===== src/rtl/apb_master_arbiter_if.sv =====
`default_nettype none
// ============================================================================
//  Module   : apb_master_arbiter_if
//  Brief    : Requester ports (CPU, DMA) and APB bus signals of the
//             two-port APB master arbiter, grouped with modports.
//  Revision : 1.0  initial release
// ============================================================================
interface apb_master_arbiter_if;
    // Requester 0 (CPU load/store port)
    logic        req0_valid;
    logic [31:0] req0_addr;
    logic        req0_write;
    logic [31:0] req0_wdata;
    logic        req0_done;
    logic        req0_err;
    logic [31:0] req0_rdata;
    // Requester 1 (DMA port)
    logic        req1_valid;
    logic [31:0] req1_addr;
    logic        req1_write;
    logic [31:0] req1_wdata;
    logic        req1_done;
    logic        req1_err;
    logic [31:0] req1_rdata;
    // APB bus
    logic [31:0] PADDR;
    logic        PWRITE;
    logic [31:0] PWDATA;
    logic [3:0]  PSEL;
    logic        PENABLE;
    logic [31:0] PRDATA0, PRDATA1, PRDATA2, PRDATA3;
    logic        PREADY0, PREADY1, PREADY2, PREADY3;

    // Arbiter side
    modport master (
        input  req0_valid, req0_addr, req0_write, req0_wdata,
        output req0_done, req0_err, req0_rdata,
        input  req1_valid, req1_addr, req1_write, req1_wdata,
        output req1_done, req1_err, req1_rdata,
        output PADDR, PWRITE, PWDATA, PSEL, PENABLE,
        input  PRDATA0, PRDATA1, PRDATA2, PRDATA3,
        input  PREADY0, PREADY1, PREADY2, PREADY3
    );

    // Requesters and slaves side
    modport slave (
        output req0_valid, req0_addr, req0_write, req0_wdata,
        input  req0_done, req0_err, req0_rdata,
        output req1_valid, req1_addr, req1_write, req1_wdata,
        input  req1_done, req1_err, req1_rdata,
        input  PADDR, PWRITE, PWDATA, PSEL, PENABLE,
        output PRDATA0, PRDATA1, PRDATA2, PRDATA3,
        output PREADY0, PREADY1, PREADY2, PREADY3
    );
endinterface
`default_nettype wire


===== src/rtl/apb_master_arbiter.sv =====
`default_nettype none
// ============================================================================
//  Module   : apb_master_arbiter
//  Brief    : Two-requester round-robin APB master with address decode to
//             four slave selects, decode-error and PREADY-timeout protection.
//  Revision : 1.0  initial release
// ============================================================================
module apb_master_arbiter #(
    parameter int          TIMEOUT = 16,
    parameter logic [15:0] BASE_HI = 16'h1000
) (
    input  logic                 PCLK,
    input  logic                 PRESET,
    apb_master_arbiter_if.master bus
);

    localparam logic [1:0] S_IDLE   = 2'd0;
    localparam logic [1:0] S_SETUP  = 2'd1;
    localparam logic [1:0] S_ACCESS = 2'd2;
    localparam logic [1:0] S_RESP   = 2'd3;

    // Last wait-counter value before the access is abandoned
    localparam logic [7:0] C_WAIT_LAST = 8'(TIMEOUT - 1);

    logic [1:0]  state_q, state_d;
    logic        last_grant_q;
    logic        gnt_q;
    logic [1:0]  slv_q;
    logic        err_q;
    logic [7:0]  wait_q;
    logic [31:0] paddr_q;
    logic        pwrite_q;
    logic [31:0] pwdata_q;
    logic [31:0] rdata0_q;
    logic [31:0] rdata1_q;

    logic        w_any_req;
    logic        w_gnt;
    logic [31:0] w_addr;
    logic        w_write;
    logic [31:0] w_wdata;
    logic        w_addr_ok;
    logic        w_sel_ready;
    logic [31:0] w_sel_rdata;
    logic        w_tmo;

    // Arbitration, address decode and selected-slave response mux
    always_comb begin
        w_any_req = bus.req0_valid | bus.req1_valid;
        if (bus.req0_valid && bus.req1_valid) begin
            w_gnt = ~last_grant_q;          // tie: the port not served last
        end else begin
            w_gnt = ~bus.req0_valid;        // single requester, or don't-care
        end
        w_addr    = w_gnt ? bus.req1_addr  : bus.req0_addr;
        w_write   = w_gnt ? bus.req1_write : bus.req0_write;
        w_wdata   = w_gnt ? bus.req1_wdata : bus.req0_wdata;
        w_addr_ok = (w_addr[31:16] == BASE_HI) && (w_addr[15:14] == 2'b00);
        case (slv_q)
            2'd0:    begin w_sel_ready = bus.PREADY0; w_sel_rdata = bus.PRDATA0; end
            2'd1:    begin w_sel_ready = bus.PREADY1; w_sel_rdata = bus.PRDATA1; end
            2'd2:    begin w_sel_ready = bus.PREADY2; w_sel_rdata = bus.PRDATA2; end
            default: begin w_sel_ready = bus.PREADY3; w_sel_rdata = bus.PRDATA3; end
        endcase
        w_tmo = (wait_q == C_WAIT_LAST);
    end

    // State register
    always_ff @(posedge PCLK or negedge PRESET) begin
        if (!PRESET) begin
            state_q <= S_IDLE;
        end else begin
            state_q <= state_d;
        end
    end

    // Next-state logic
    always_comb begin
        state_d = state_q;
        case (state_q)
            S_IDLE: begin
                if (w_any_req) begin
                    state_d = w_addr_ok ? S_SETUP : S_RESP;
                end
            end
            S_SETUP:  state_d = S_ACCESS;
            S_ACCESS: begin
                if (w_sel_ready || w_tmo) begin
                    state_d = S_RESP;
                end
            end
            default:  state_d = S_IDLE;
        endcase
    end

    // Transfer datapath: request latch, wait counter, response capture
    always_ff @(posedge PCLK or negedge PRESET) begin
        if (!PRESET) begin
            last_grant_q <= 1'b1;
            gnt_q        <= 1'b0;
            slv_q        <= 2'd0;
            err_q        <= 1'b0;
            wait_q       <= 8'd0;
            paddr_q      <= 32'd0;
            pwrite_q     <= 1'b0;
            pwdata_q     <= 32'd0;
            rdata0_q     <= 32'd0;
            rdata1_q     <= 32'd0;
        end else begin
            case (state_q)
                S_IDLE: begin
                    if (w_any_req) begin
                        paddr_q  <= w_addr;
                        pwrite_q <= w_write;
                        pwdata_q <= w_wdata;
                        gnt_q    <= w_gnt;
                        slv_q    <= w_addr[13:12];
                        err_q    <= ~w_addr_ok;
                        wait_q   <= 8'd0;
                    end
                end
                S_ACCESS: begin
                    if (w_sel_ready) begin
                        err_q <= 1'b0;
                        if (!pwrite_q) begin
                            if (gnt_q) begin
                                rdata1_q <= w_sel_rdata;
                            end else begin
                                rdata0_q <= w_sel_rdata;
                            end
                        end
                    end else if (w_tmo) begin
                        err_q <= 1'b1;
                    end else begin
                        wait_q <= wait_q + 8'd1;
                    end
                end
                S_RESP:  last_grant_q <= gnt_q;
                default: ;
            endcase
        end
    end

    // Bus and requester outputs decoded from state
    always_comb begin
        bus.PADDR      = paddr_q;
        bus.PWRITE     = pwrite_q;
        bus.PWDATA     = pwdata_q;
        bus.PSEL       = ((state_q == S_SETUP) || (state_q == S_ACCESS))
                         ? (4'b0001 << slv_q) : 4'b0000;
        bus.PENABLE    = (state_q == S_ACCESS);
        bus.req0_done  = (state_q == S_RESP) && !gnt_q;
        bus.req1_done  = (state_q == S_RESP) &&  gnt_q;
        bus.req0_err   = bus.req0_done && err_q;
        bus.req1_err   = bus.req1_done && err_q;
        bus.req0_rdata = rdata0_q;
        bus.req1_rdata = rdata1_q;
    end

endmodule
`default_nettype wire


===== src/flat_wrapper.sv =====
// flat-port wrapper written by rule: the top's interface ports become plain ports
module apb_master_arbiter_flat 
#(
    parameter int          TIMEOUT = 16,
    parameter logic [15:0] BASE_HI = 16'h1000
)
  (PCLK, PRESET, bus_req0_valid, bus_req0_addr, bus_req0_write, bus_req0_wdata, bus_req0_done, bus_req0_err, bus_req0_rdata, bus_req1_valid, bus_req1_addr, bus_req1_write, bus_req1_wdata, bus_req1_done, bus_req1_err, bus_req1_rdata, bus_PADDR, bus_PWRITE, bus_PWDATA, bus_PSEL, bus_PENABLE, bus_PRDATA0, bus_PRDATA1, bus_PRDATA2, bus_PRDATA3, bus_PREADY0, bus_PREADY1, bus_PREADY2, bus_PREADY3);
  apb_master_arbiter_if bus_i ();
  input  logic PCLK;
  input  logic PRESET;
  input wire logic [$bits(bus_i.req0_valid)-1:0] bus_req0_valid;
  input wire logic [$bits(bus_i.req0_addr)-1:0] bus_req0_addr;
  input wire logic [$bits(bus_i.req0_write)-1:0] bus_req0_write;
  input wire logic [$bits(bus_i.req0_wdata)-1:0] bus_req0_wdata;
  output wire logic [$bits(bus_i.req0_done)-1:0] bus_req0_done;
  output wire logic [$bits(bus_i.req0_err)-1:0] bus_req0_err;
  output wire logic [$bits(bus_i.req0_rdata)-1:0] bus_req0_rdata;
  input wire logic [$bits(bus_i.req1_valid)-1:0] bus_req1_valid;
  input wire logic [$bits(bus_i.req1_addr)-1:0] bus_req1_addr;
  input wire logic [$bits(bus_i.req1_write)-1:0] bus_req1_write;
  input wire logic [$bits(bus_i.req1_wdata)-1:0] bus_req1_wdata;
  output wire logic [$bits(bus_i.req1_done)-1:0] bus_req1_done;
  output wire logic [$bits(bus_i.req1_err)-1:0] bus_req1_err;
  output wire logic [$bits(bus_i.req1_rdata)-1:0] bus_req1_rdata;
  output wire logic [$bits(bus_i.PADDR)-1:0] bus_PADDR;
  output wire logic [$bits(bus_i.PWRITE)-1:0] bus_PWRITE;
  output wire logic [$bits(bus_i.PWDATA)-1:0] bus_PWDATA;
  output wire logic [$bits(bus_i.PSEL)-1:0] bus_PSEL;
  output wire logic [$bits(bus_i.PENABLE)-1:0] bus_PENABLE;
  input wire logic [$bits(bus_i.PRDATA0)-1:0] bus_PRDATA0;
  input wire logic [$bits(bus_i.PRDATA1)-1:0] bus_PRDATA1;
  input wire logic [$bits(bus_i.PRDATA2)-1:0] bus_PRDATA2;
  input wire logic [$bits(bus_i.PRDATA3)-1:0] bus_PRDATA3;
  input wire logic [$bits(bus_i.PREADY0)-1:0] bus_PREADY0;
  input wire logic [$bits(bus_i.PREADY1)-1:0] bus_PREADY1;
  input wire logic [$bits(bus_i.PREADY2)-1:0] bus_PREADY2;
  input wire logic [$bits(bus_i.PREADY3)-1:0] bus_PREADY3;
  assign bus_i.req0_valid = bus_req0_valid;
  assign bus_i.req0_addr = bus_req0_addr;
  assign bus_i.req0_write = bus_req0_write;
  assign bus_i.req0_wdata = bus_req0_wdata;
  assign bus_req0_done = bus_i.req0_done;
  assign bus_req0_err = bus_i.req0_err;
  assign bus_req0_rdata = bus_i.req0_rdata;
  assign bus_i.req1_valid = bus_req1_valid;
  assign bus_i.req1_addr = bus_req1_addr;
  assign bus_i.req1_write = bus_req1_write;
  assign bus_i.req1_wdata = bus_req1_wdata;
  assign bus_req1_done = bus_i.req1_done;
  assign bus_req1_err = bus_i.req1_err;
  assign bus_req1_rdata = bus_i.req1_rdata;
  assign bus_PADDR = bus_i.PADDR;
  assign bus_PWRITE = bus_i.PWRITE;
  assign bus_PWDATA = bus_i.PWDATA;
  assign bus_PSEL = bus_i.PSEL;
  assign bus_PENABLE = bus_i.PENABLE;
  assign bus_i.PRDATA0 = bus_PRDATA0;
  assign bus_i.PRDATA1 = bus_PRDATA1;
  assign bus_i.PRDATA2 = bus_PRDATA2;
  assign bus_i.PRDATA3 = bus_PRDATA3;
  assign bus_i.PREADY0 = bus_PREADY0;
  assign bus_i.PREADY1 = bus_PREADY1;
  assign bus_i.PREADY2 = bus_PREADY2;
  assign bus_i.PREADY3 = bus_PREADY3;
  apb_master_arbiter #(.TIMEOUT(TIMEOUT), .BASE_HI(BASE_HI)) u_core (.PCLK(PCLK), .PRESET(PRESET), .bus(bus_i));
endmodule

===== config.mk =====
export PLATFORM = asap7
export DESIGN_NAME = apb_master_arbiter_flat
export DESIGN_NICKNAME = d
export VERILOG_FILES = /design/src/rtl/apb_master_arbiter_if.sv /design/src/rtl/apb_master_arbiter.sv /design/src/flat_wrapper.sv
export SDC_FILE = /design/constraint.sdc
export NUM_CORES = 1
export LEC_CHECK = 0
export BUFFER_PORTS_ARGS = -buffer_cell BUFx4_ASAP7_75t_R
export CAP_MARGIN = 40
export CORE_ASPECT_RATIO = 0.7
export CORE_MARGIN = 3
export CORE_UTILIZATION = 55
export CORNER = TC
export CTS_CLUSTER_DIAMETER = 10
export DETAILED_ROUTE_END_ITERATION = 6
export PLACE_DENSITY = 0.95
export SLEW_MARGIN = 20
export SYNTH_ARGS = -nofsm -noshare
export SYNTH_HDL_FRONTEND = slang
export SYNTH_SLANG_ARGS = --single-unit
export TNS_END_PERCENT = 20

===== constraint.sdc =====
# times in ps, capacitances in fF
create_clock -name PCLK -period 980 [get_ports PCLK]
set_clock_uncertainty 15 [all_clocks]
set_input_delay 196 -clock PCLK [delete_from_list [all_inputs] [get_ports PCLK]]
set_output_delay 196 -clock PCLK [all_outputs]
set_load 1 [all_outputs]

### Yosys cells after proc, flatten, opt, wreduce, memory -nomap -nowiden

Cells that the tools add are included.

* flip-flop bits (word level): 144
* bits in latches: 0
* memory bits (writable): 0
* ROM bits: 0
* input port bits: 266
* output and inout bits: 138
* logic and storage cells: 69
* memories: 0

* $add $sub $neg: 1
* multiply operators: 0
* divide/modulo/power cells: 0
* magnitude comparators: 0
* equal/unequal tests: 12
* shifts and indexed selects: 1
* muxes and demuxes: 19
* bitwise gates (word level): 6
* reductions and logical operators: 19

Operators by type and width (count)
* one-hot mux 32 bit (3 select lines): 1
* two-way mux 32 bit: 2
* two-way mux 8 bit: 3
* equality test 16 x 13 -> 1 bit (second input constant): 1
* one-hot mux 8 bit (2 select lines): 1
* AND reduction 4 bit: 3
* adder 8 x 1 -> 8 bit (second input constant): 1
* equality test 8 x 4 -> 1 bit (second input constant): 1
* equality test 2 bit (second input constant): 3
* logical AND 1 bit: 6
* logical NOT 2 bit: 3
* two-way mux 2 bit: 3
* one-hot mux 2 bit (3 select lines): 1
* two-way mux 1 bit: 5
* NOT 1 bit: 5
* equality test 2 x 1 -> 1 bit (second input constant): 2
* two-way mux 4 bit: 1
* inequality test 2 x 1 -> 1 bit (second input constant): 2
* inequality test 2 bit (second input constant): 2
* AND reduction 2 bit: 2
* left shift 1 x 2 -> 4 bit (first input constant): 1
* inequality test 3 x 1 -> 1 bit (second input constant): 1
* one-hot mux 1 bit (3 select lines): 1
* AND reduction 3 bit: 1
* other kinds (5): 6

### Longest topological paths before layout

* depth after elaboration: 8
* mapped depth: 9
* gate-level depth less buffers: 6

### Least setup slack after synthesis

Ideal clock, no wire load.

* kind: input to register
* start: input port bus_PREADY0
* end: register u_core.rdata1_q[0] (netlist: u_core.bus.req1_rdata[0])
* library setup time: 18.8 ps
* data arrival time: 410.4 ps
* slack: 535.8 ps
* stages on the path: 8
* buffers on the path: 2
* path through: NAND2x1 OA211x2 OR4x2 OR3x1 BUFx6f BUFx12f NAND2x1 OA21x2

* cells in the longest elaborated chain, start to end: 2

RTL lines
* start: declaration: RTL line flat_wrapper.sv:34 `input wire logic [$bits(bus_i.PREADY0)-1:0] bus_PREADY0;`
* one-hot mux 1 bit (3 select lines): RTL line apb_master_arbiter.sv:59 `case (slv_q)`
* AND reduction 4 bit (no line)
* end signal: assignment: RTL line apb_master_arbiter.sv:127 `rdata1_q <= w_sel_rdata;`
* end: declaration: RTL line apb_master_arbiter.sv:35 `logic [31:0] rdata1_q;`

No other way between the ends.
A chain may end at the register's enable or synchronous reset.

### Worst setup path after layout

* start: register u_core.paddr_q[13] (netlist: u_core.bus.PADDR[13])
* end: output port bus_PADDR[13]

RTL lines
* start: declaration: RTL line apb_master_arbiter.sv:31 `logic [31:0] paddr_q;`
* start signal: assignment: RTL line apb_master_arbiter.sv:113 `paddr_q <= w_addr;`
* end: declaration: RTL line flat_wrapper.sv:25 `output wire logic [$bits(bus_i.PADDR)-1:0] bus_PADDR;`

No word-level cell between the ends.

==> out/summary.txt <==
Clock Latency Late Sink: 83 ps
fillers: 1132
site row count: 46
share of the synthesized area in the top cell type: 42.2%
Min-Delay Path Class: flip-flop to flip-flop
Post-Synthesis Cells: 1013
Antenna Nets Post-Route: 0
Ys Warns: 1
Initial Utilization: 56.6%
WL/cell: 2.61 µm
root buffer cell: BUFx4
CTS max path bufs: 2
Int Power: 0.812 mW
DRT Pass-1 Iters: 4
Num CTS Buffers: 17
period utilization: 56.1%
final hold vios: 0
WL final: 4250 µm
clock slew at reported path FFs: 15 ps
status: finished, final reports clean
area delta synth->final: 40.7%
Max Clk Rate: 1820 MHz
register area share after synthesis: 42.2%
leakage: 147 nW
Netlist cell types: 30
ant diodes: 0
Flop pwr share: 29.8%
Worst Setup End Kind: primary output
initial drt markers: 292
Gate power share: 57.0%
post-layout minimum cycle time: 550 ps
Post-DP Area: 174 µm²
Final Setup Violations: 0
crit path max fanout: 63
Sw Pwr: 0.426 mW
layout cell share with drive strength beyond 1: 53.1%
syn avg cell area: 0.126 µm²
CTS tree: built
worst path required time: 769 ps
core area: 225 µm²
DR vias/cell: 6.67
Die ar.: 454 µm²
grt ovf: 0
startpoint types: flip-flop
post-route cell area: 180 µm²
Worst Setup Path Type: flip-flop to primary output
Post-CTS Hold Buffers: 0
vias in the first global route: 10294
Power, Total: 1.24 mW
R2R cell count: 10
Cell Area, Synth: 128 µm²
top cells by area, synth: DFFASRHQNx1, OA21x2, AND2x2
R2R Setup Slk: 468 ps
largest net degree at the start of global routing: 95
Nets: 1791
post-synthesis register bit count: 142
Hold Path Stages: 1
global-route wire length before repair: 6060 µm
Final Util: 79.7%
max-slew violation count: 0
htree depth: 4
die height: 18.7 µm
VDD IR max: 2.01 mV
post-CTS setup buffer count: 0
switching share of power: 34.4%
Worst-Margin Slew: 234 ps
Post-DP HPWL: 3480 µm
Final Wtd Congestion: 0.580
Cell Pwr Density: 6890 nW/µm²
Rel. slew slack: 26.8%
RSZ-0062 raised after global routing: no
WP data arrival: 339 ps
gr usage total: 10.9%
port bufs: 403
clock share of power: 13.2%
via count: 10877
cell taking the most area after synthesis: DFFASRHQNx1
Setup TNS: 0 ps
Post-CTS Resized: 0
Max Cap Viol: 0
drt drc: 0
clk sink count: 142
chip width: 24.2 µm
IO Pins: 404
power groups by stage:
| stage | Clock, mW | Combinational (mW) | Sequential [mW] |
|---|---|---|---|
| after detailed placement | 0 | 0.708 | 0.371 |
| after global routing | 0.170 | 0.741 | 0.374 |
| after floorplan | 0 | 0.487 | 0.358 |
| after CTS | 0.164 | 0.711 | 0.368 |
| final | 0.163 | 0.706 | 0.369 |
| after global placement | 0 | 0.690 | 0.370 |
worst max-delay path, stage by stage (launching register included):
cell	delay (ps)
DFFASRHQNx1	89
INVx2	29
BUFx3	52
BUFx4	58
through the flow:
step,hold slack (ps),worst slack [ps],std cells
floorplan,42.6,536,1154
finish,50.6,430,1630
CTS,49.9,425,1628
detailed placement,49.6,441,1596
global placement,47.8,426,1590
global route,51.8,413,1630
worst paths after layout:
path / from / to
min reg2reg: u_core.wait_q[6] / u_core.wait_q[6]
max: u_core.bus.PADDR[13] / bus_PADDR[13]
min: u_core.wait_q[6] / u_core.wait_q[6]
max reg2reg: u_core.bus.PADDR[12] / u_core.bus.req0_rdata[3]
max in group asynchronous: PRESET / u_core.bus.PWDATA[24]
min in group asynchronous: PRESET / u_core.bus.PADDR[17]
kinds of logic after synthesis:
group | count (synthesis) | synth area share (%)
AOI/OAI and AO/OA | 297 | 22.6
xor gates and xnor gates | 3 | 0.377
buffers and inverters | 216 | 10.1
DFF | 142 | 42.2
other | 1 | 0.0343
and+or+nand+nor | 354 | 24.7
flip-flops by register name (all words and copies together) (netlist names):
name,count
u_core.bus.PADDR,32
u_core.bus.PWDATA,32
u_core.bus.req0_rdata,32
u_core.bus.req1_rdata,32
u_core.wait_q,8
u_core.state_q,2
u_core.bus.PWRITE,1
u_core.err_q,1
u_core.gnt_q,1
u_core.last_grant_q,1
cell usage in the layout (no fill, tap or decap), drive strengths merged, types with 7 or more instances in the layout:
cell type	n
DFFASRHQN	142
INV	159
BUF	441
OA21	167
OR4	7
OR2	36
OR3	21
AND3	7
AND2	151
TIEHI	142
NAND2	117
AO21	119
OR5	8
metal layers:
layer	vias up	global-route usage [%]	wire, µm
M3	949	20.0	1840
M7	-	0	0
M2	5523	18.8	1120
M5	0	8.10	567
M1	4094	-	-
M4	311	7.46	727
M6	0	0	0
cell type report:
type | count | area, µm² | area share [%]
multi-input cells | 654 | 60.9 | 33.9
inverters | 149 | 6.58 | 3.66
repair buffers | 419 | 44.3 | 24.7
tie cells | 142 | 6.21 | 3.46
clock buffers | 22 | 4.10 | 2.28
well taps | 92 | 2.68 | 1.49
flip-flops and latches | 142 | 53.8 | 30.0
clock inverters | 10 | 0.962 | 0.536
cell usage after synthesis:
master	count
OR5x1	8
AOI22x1	1
OAI21x1	3
OR4x1	6
XNOR2x2	2
BUFx3	7
XOR2x2	1
NAND2x1	116
AOI21x1	3
AO21x1	119
DFFASRHQNx1	142
BUFx12f	6
INVx4	1
OR2x2	36
INVx1	148
NAND2x2	1
BUFx2	51
OR3x1	21
AND4x1	3
NOR2x1	2
AND3x1	7
OA211x2	2
OR4x2	1
BUFx6f	3
OA21x2	167
AND2x2	151
TIEHIx1	1
AO222x2	1
NOR3x1	2
AO32x1	1
Power figures use the tool's default switching activity.
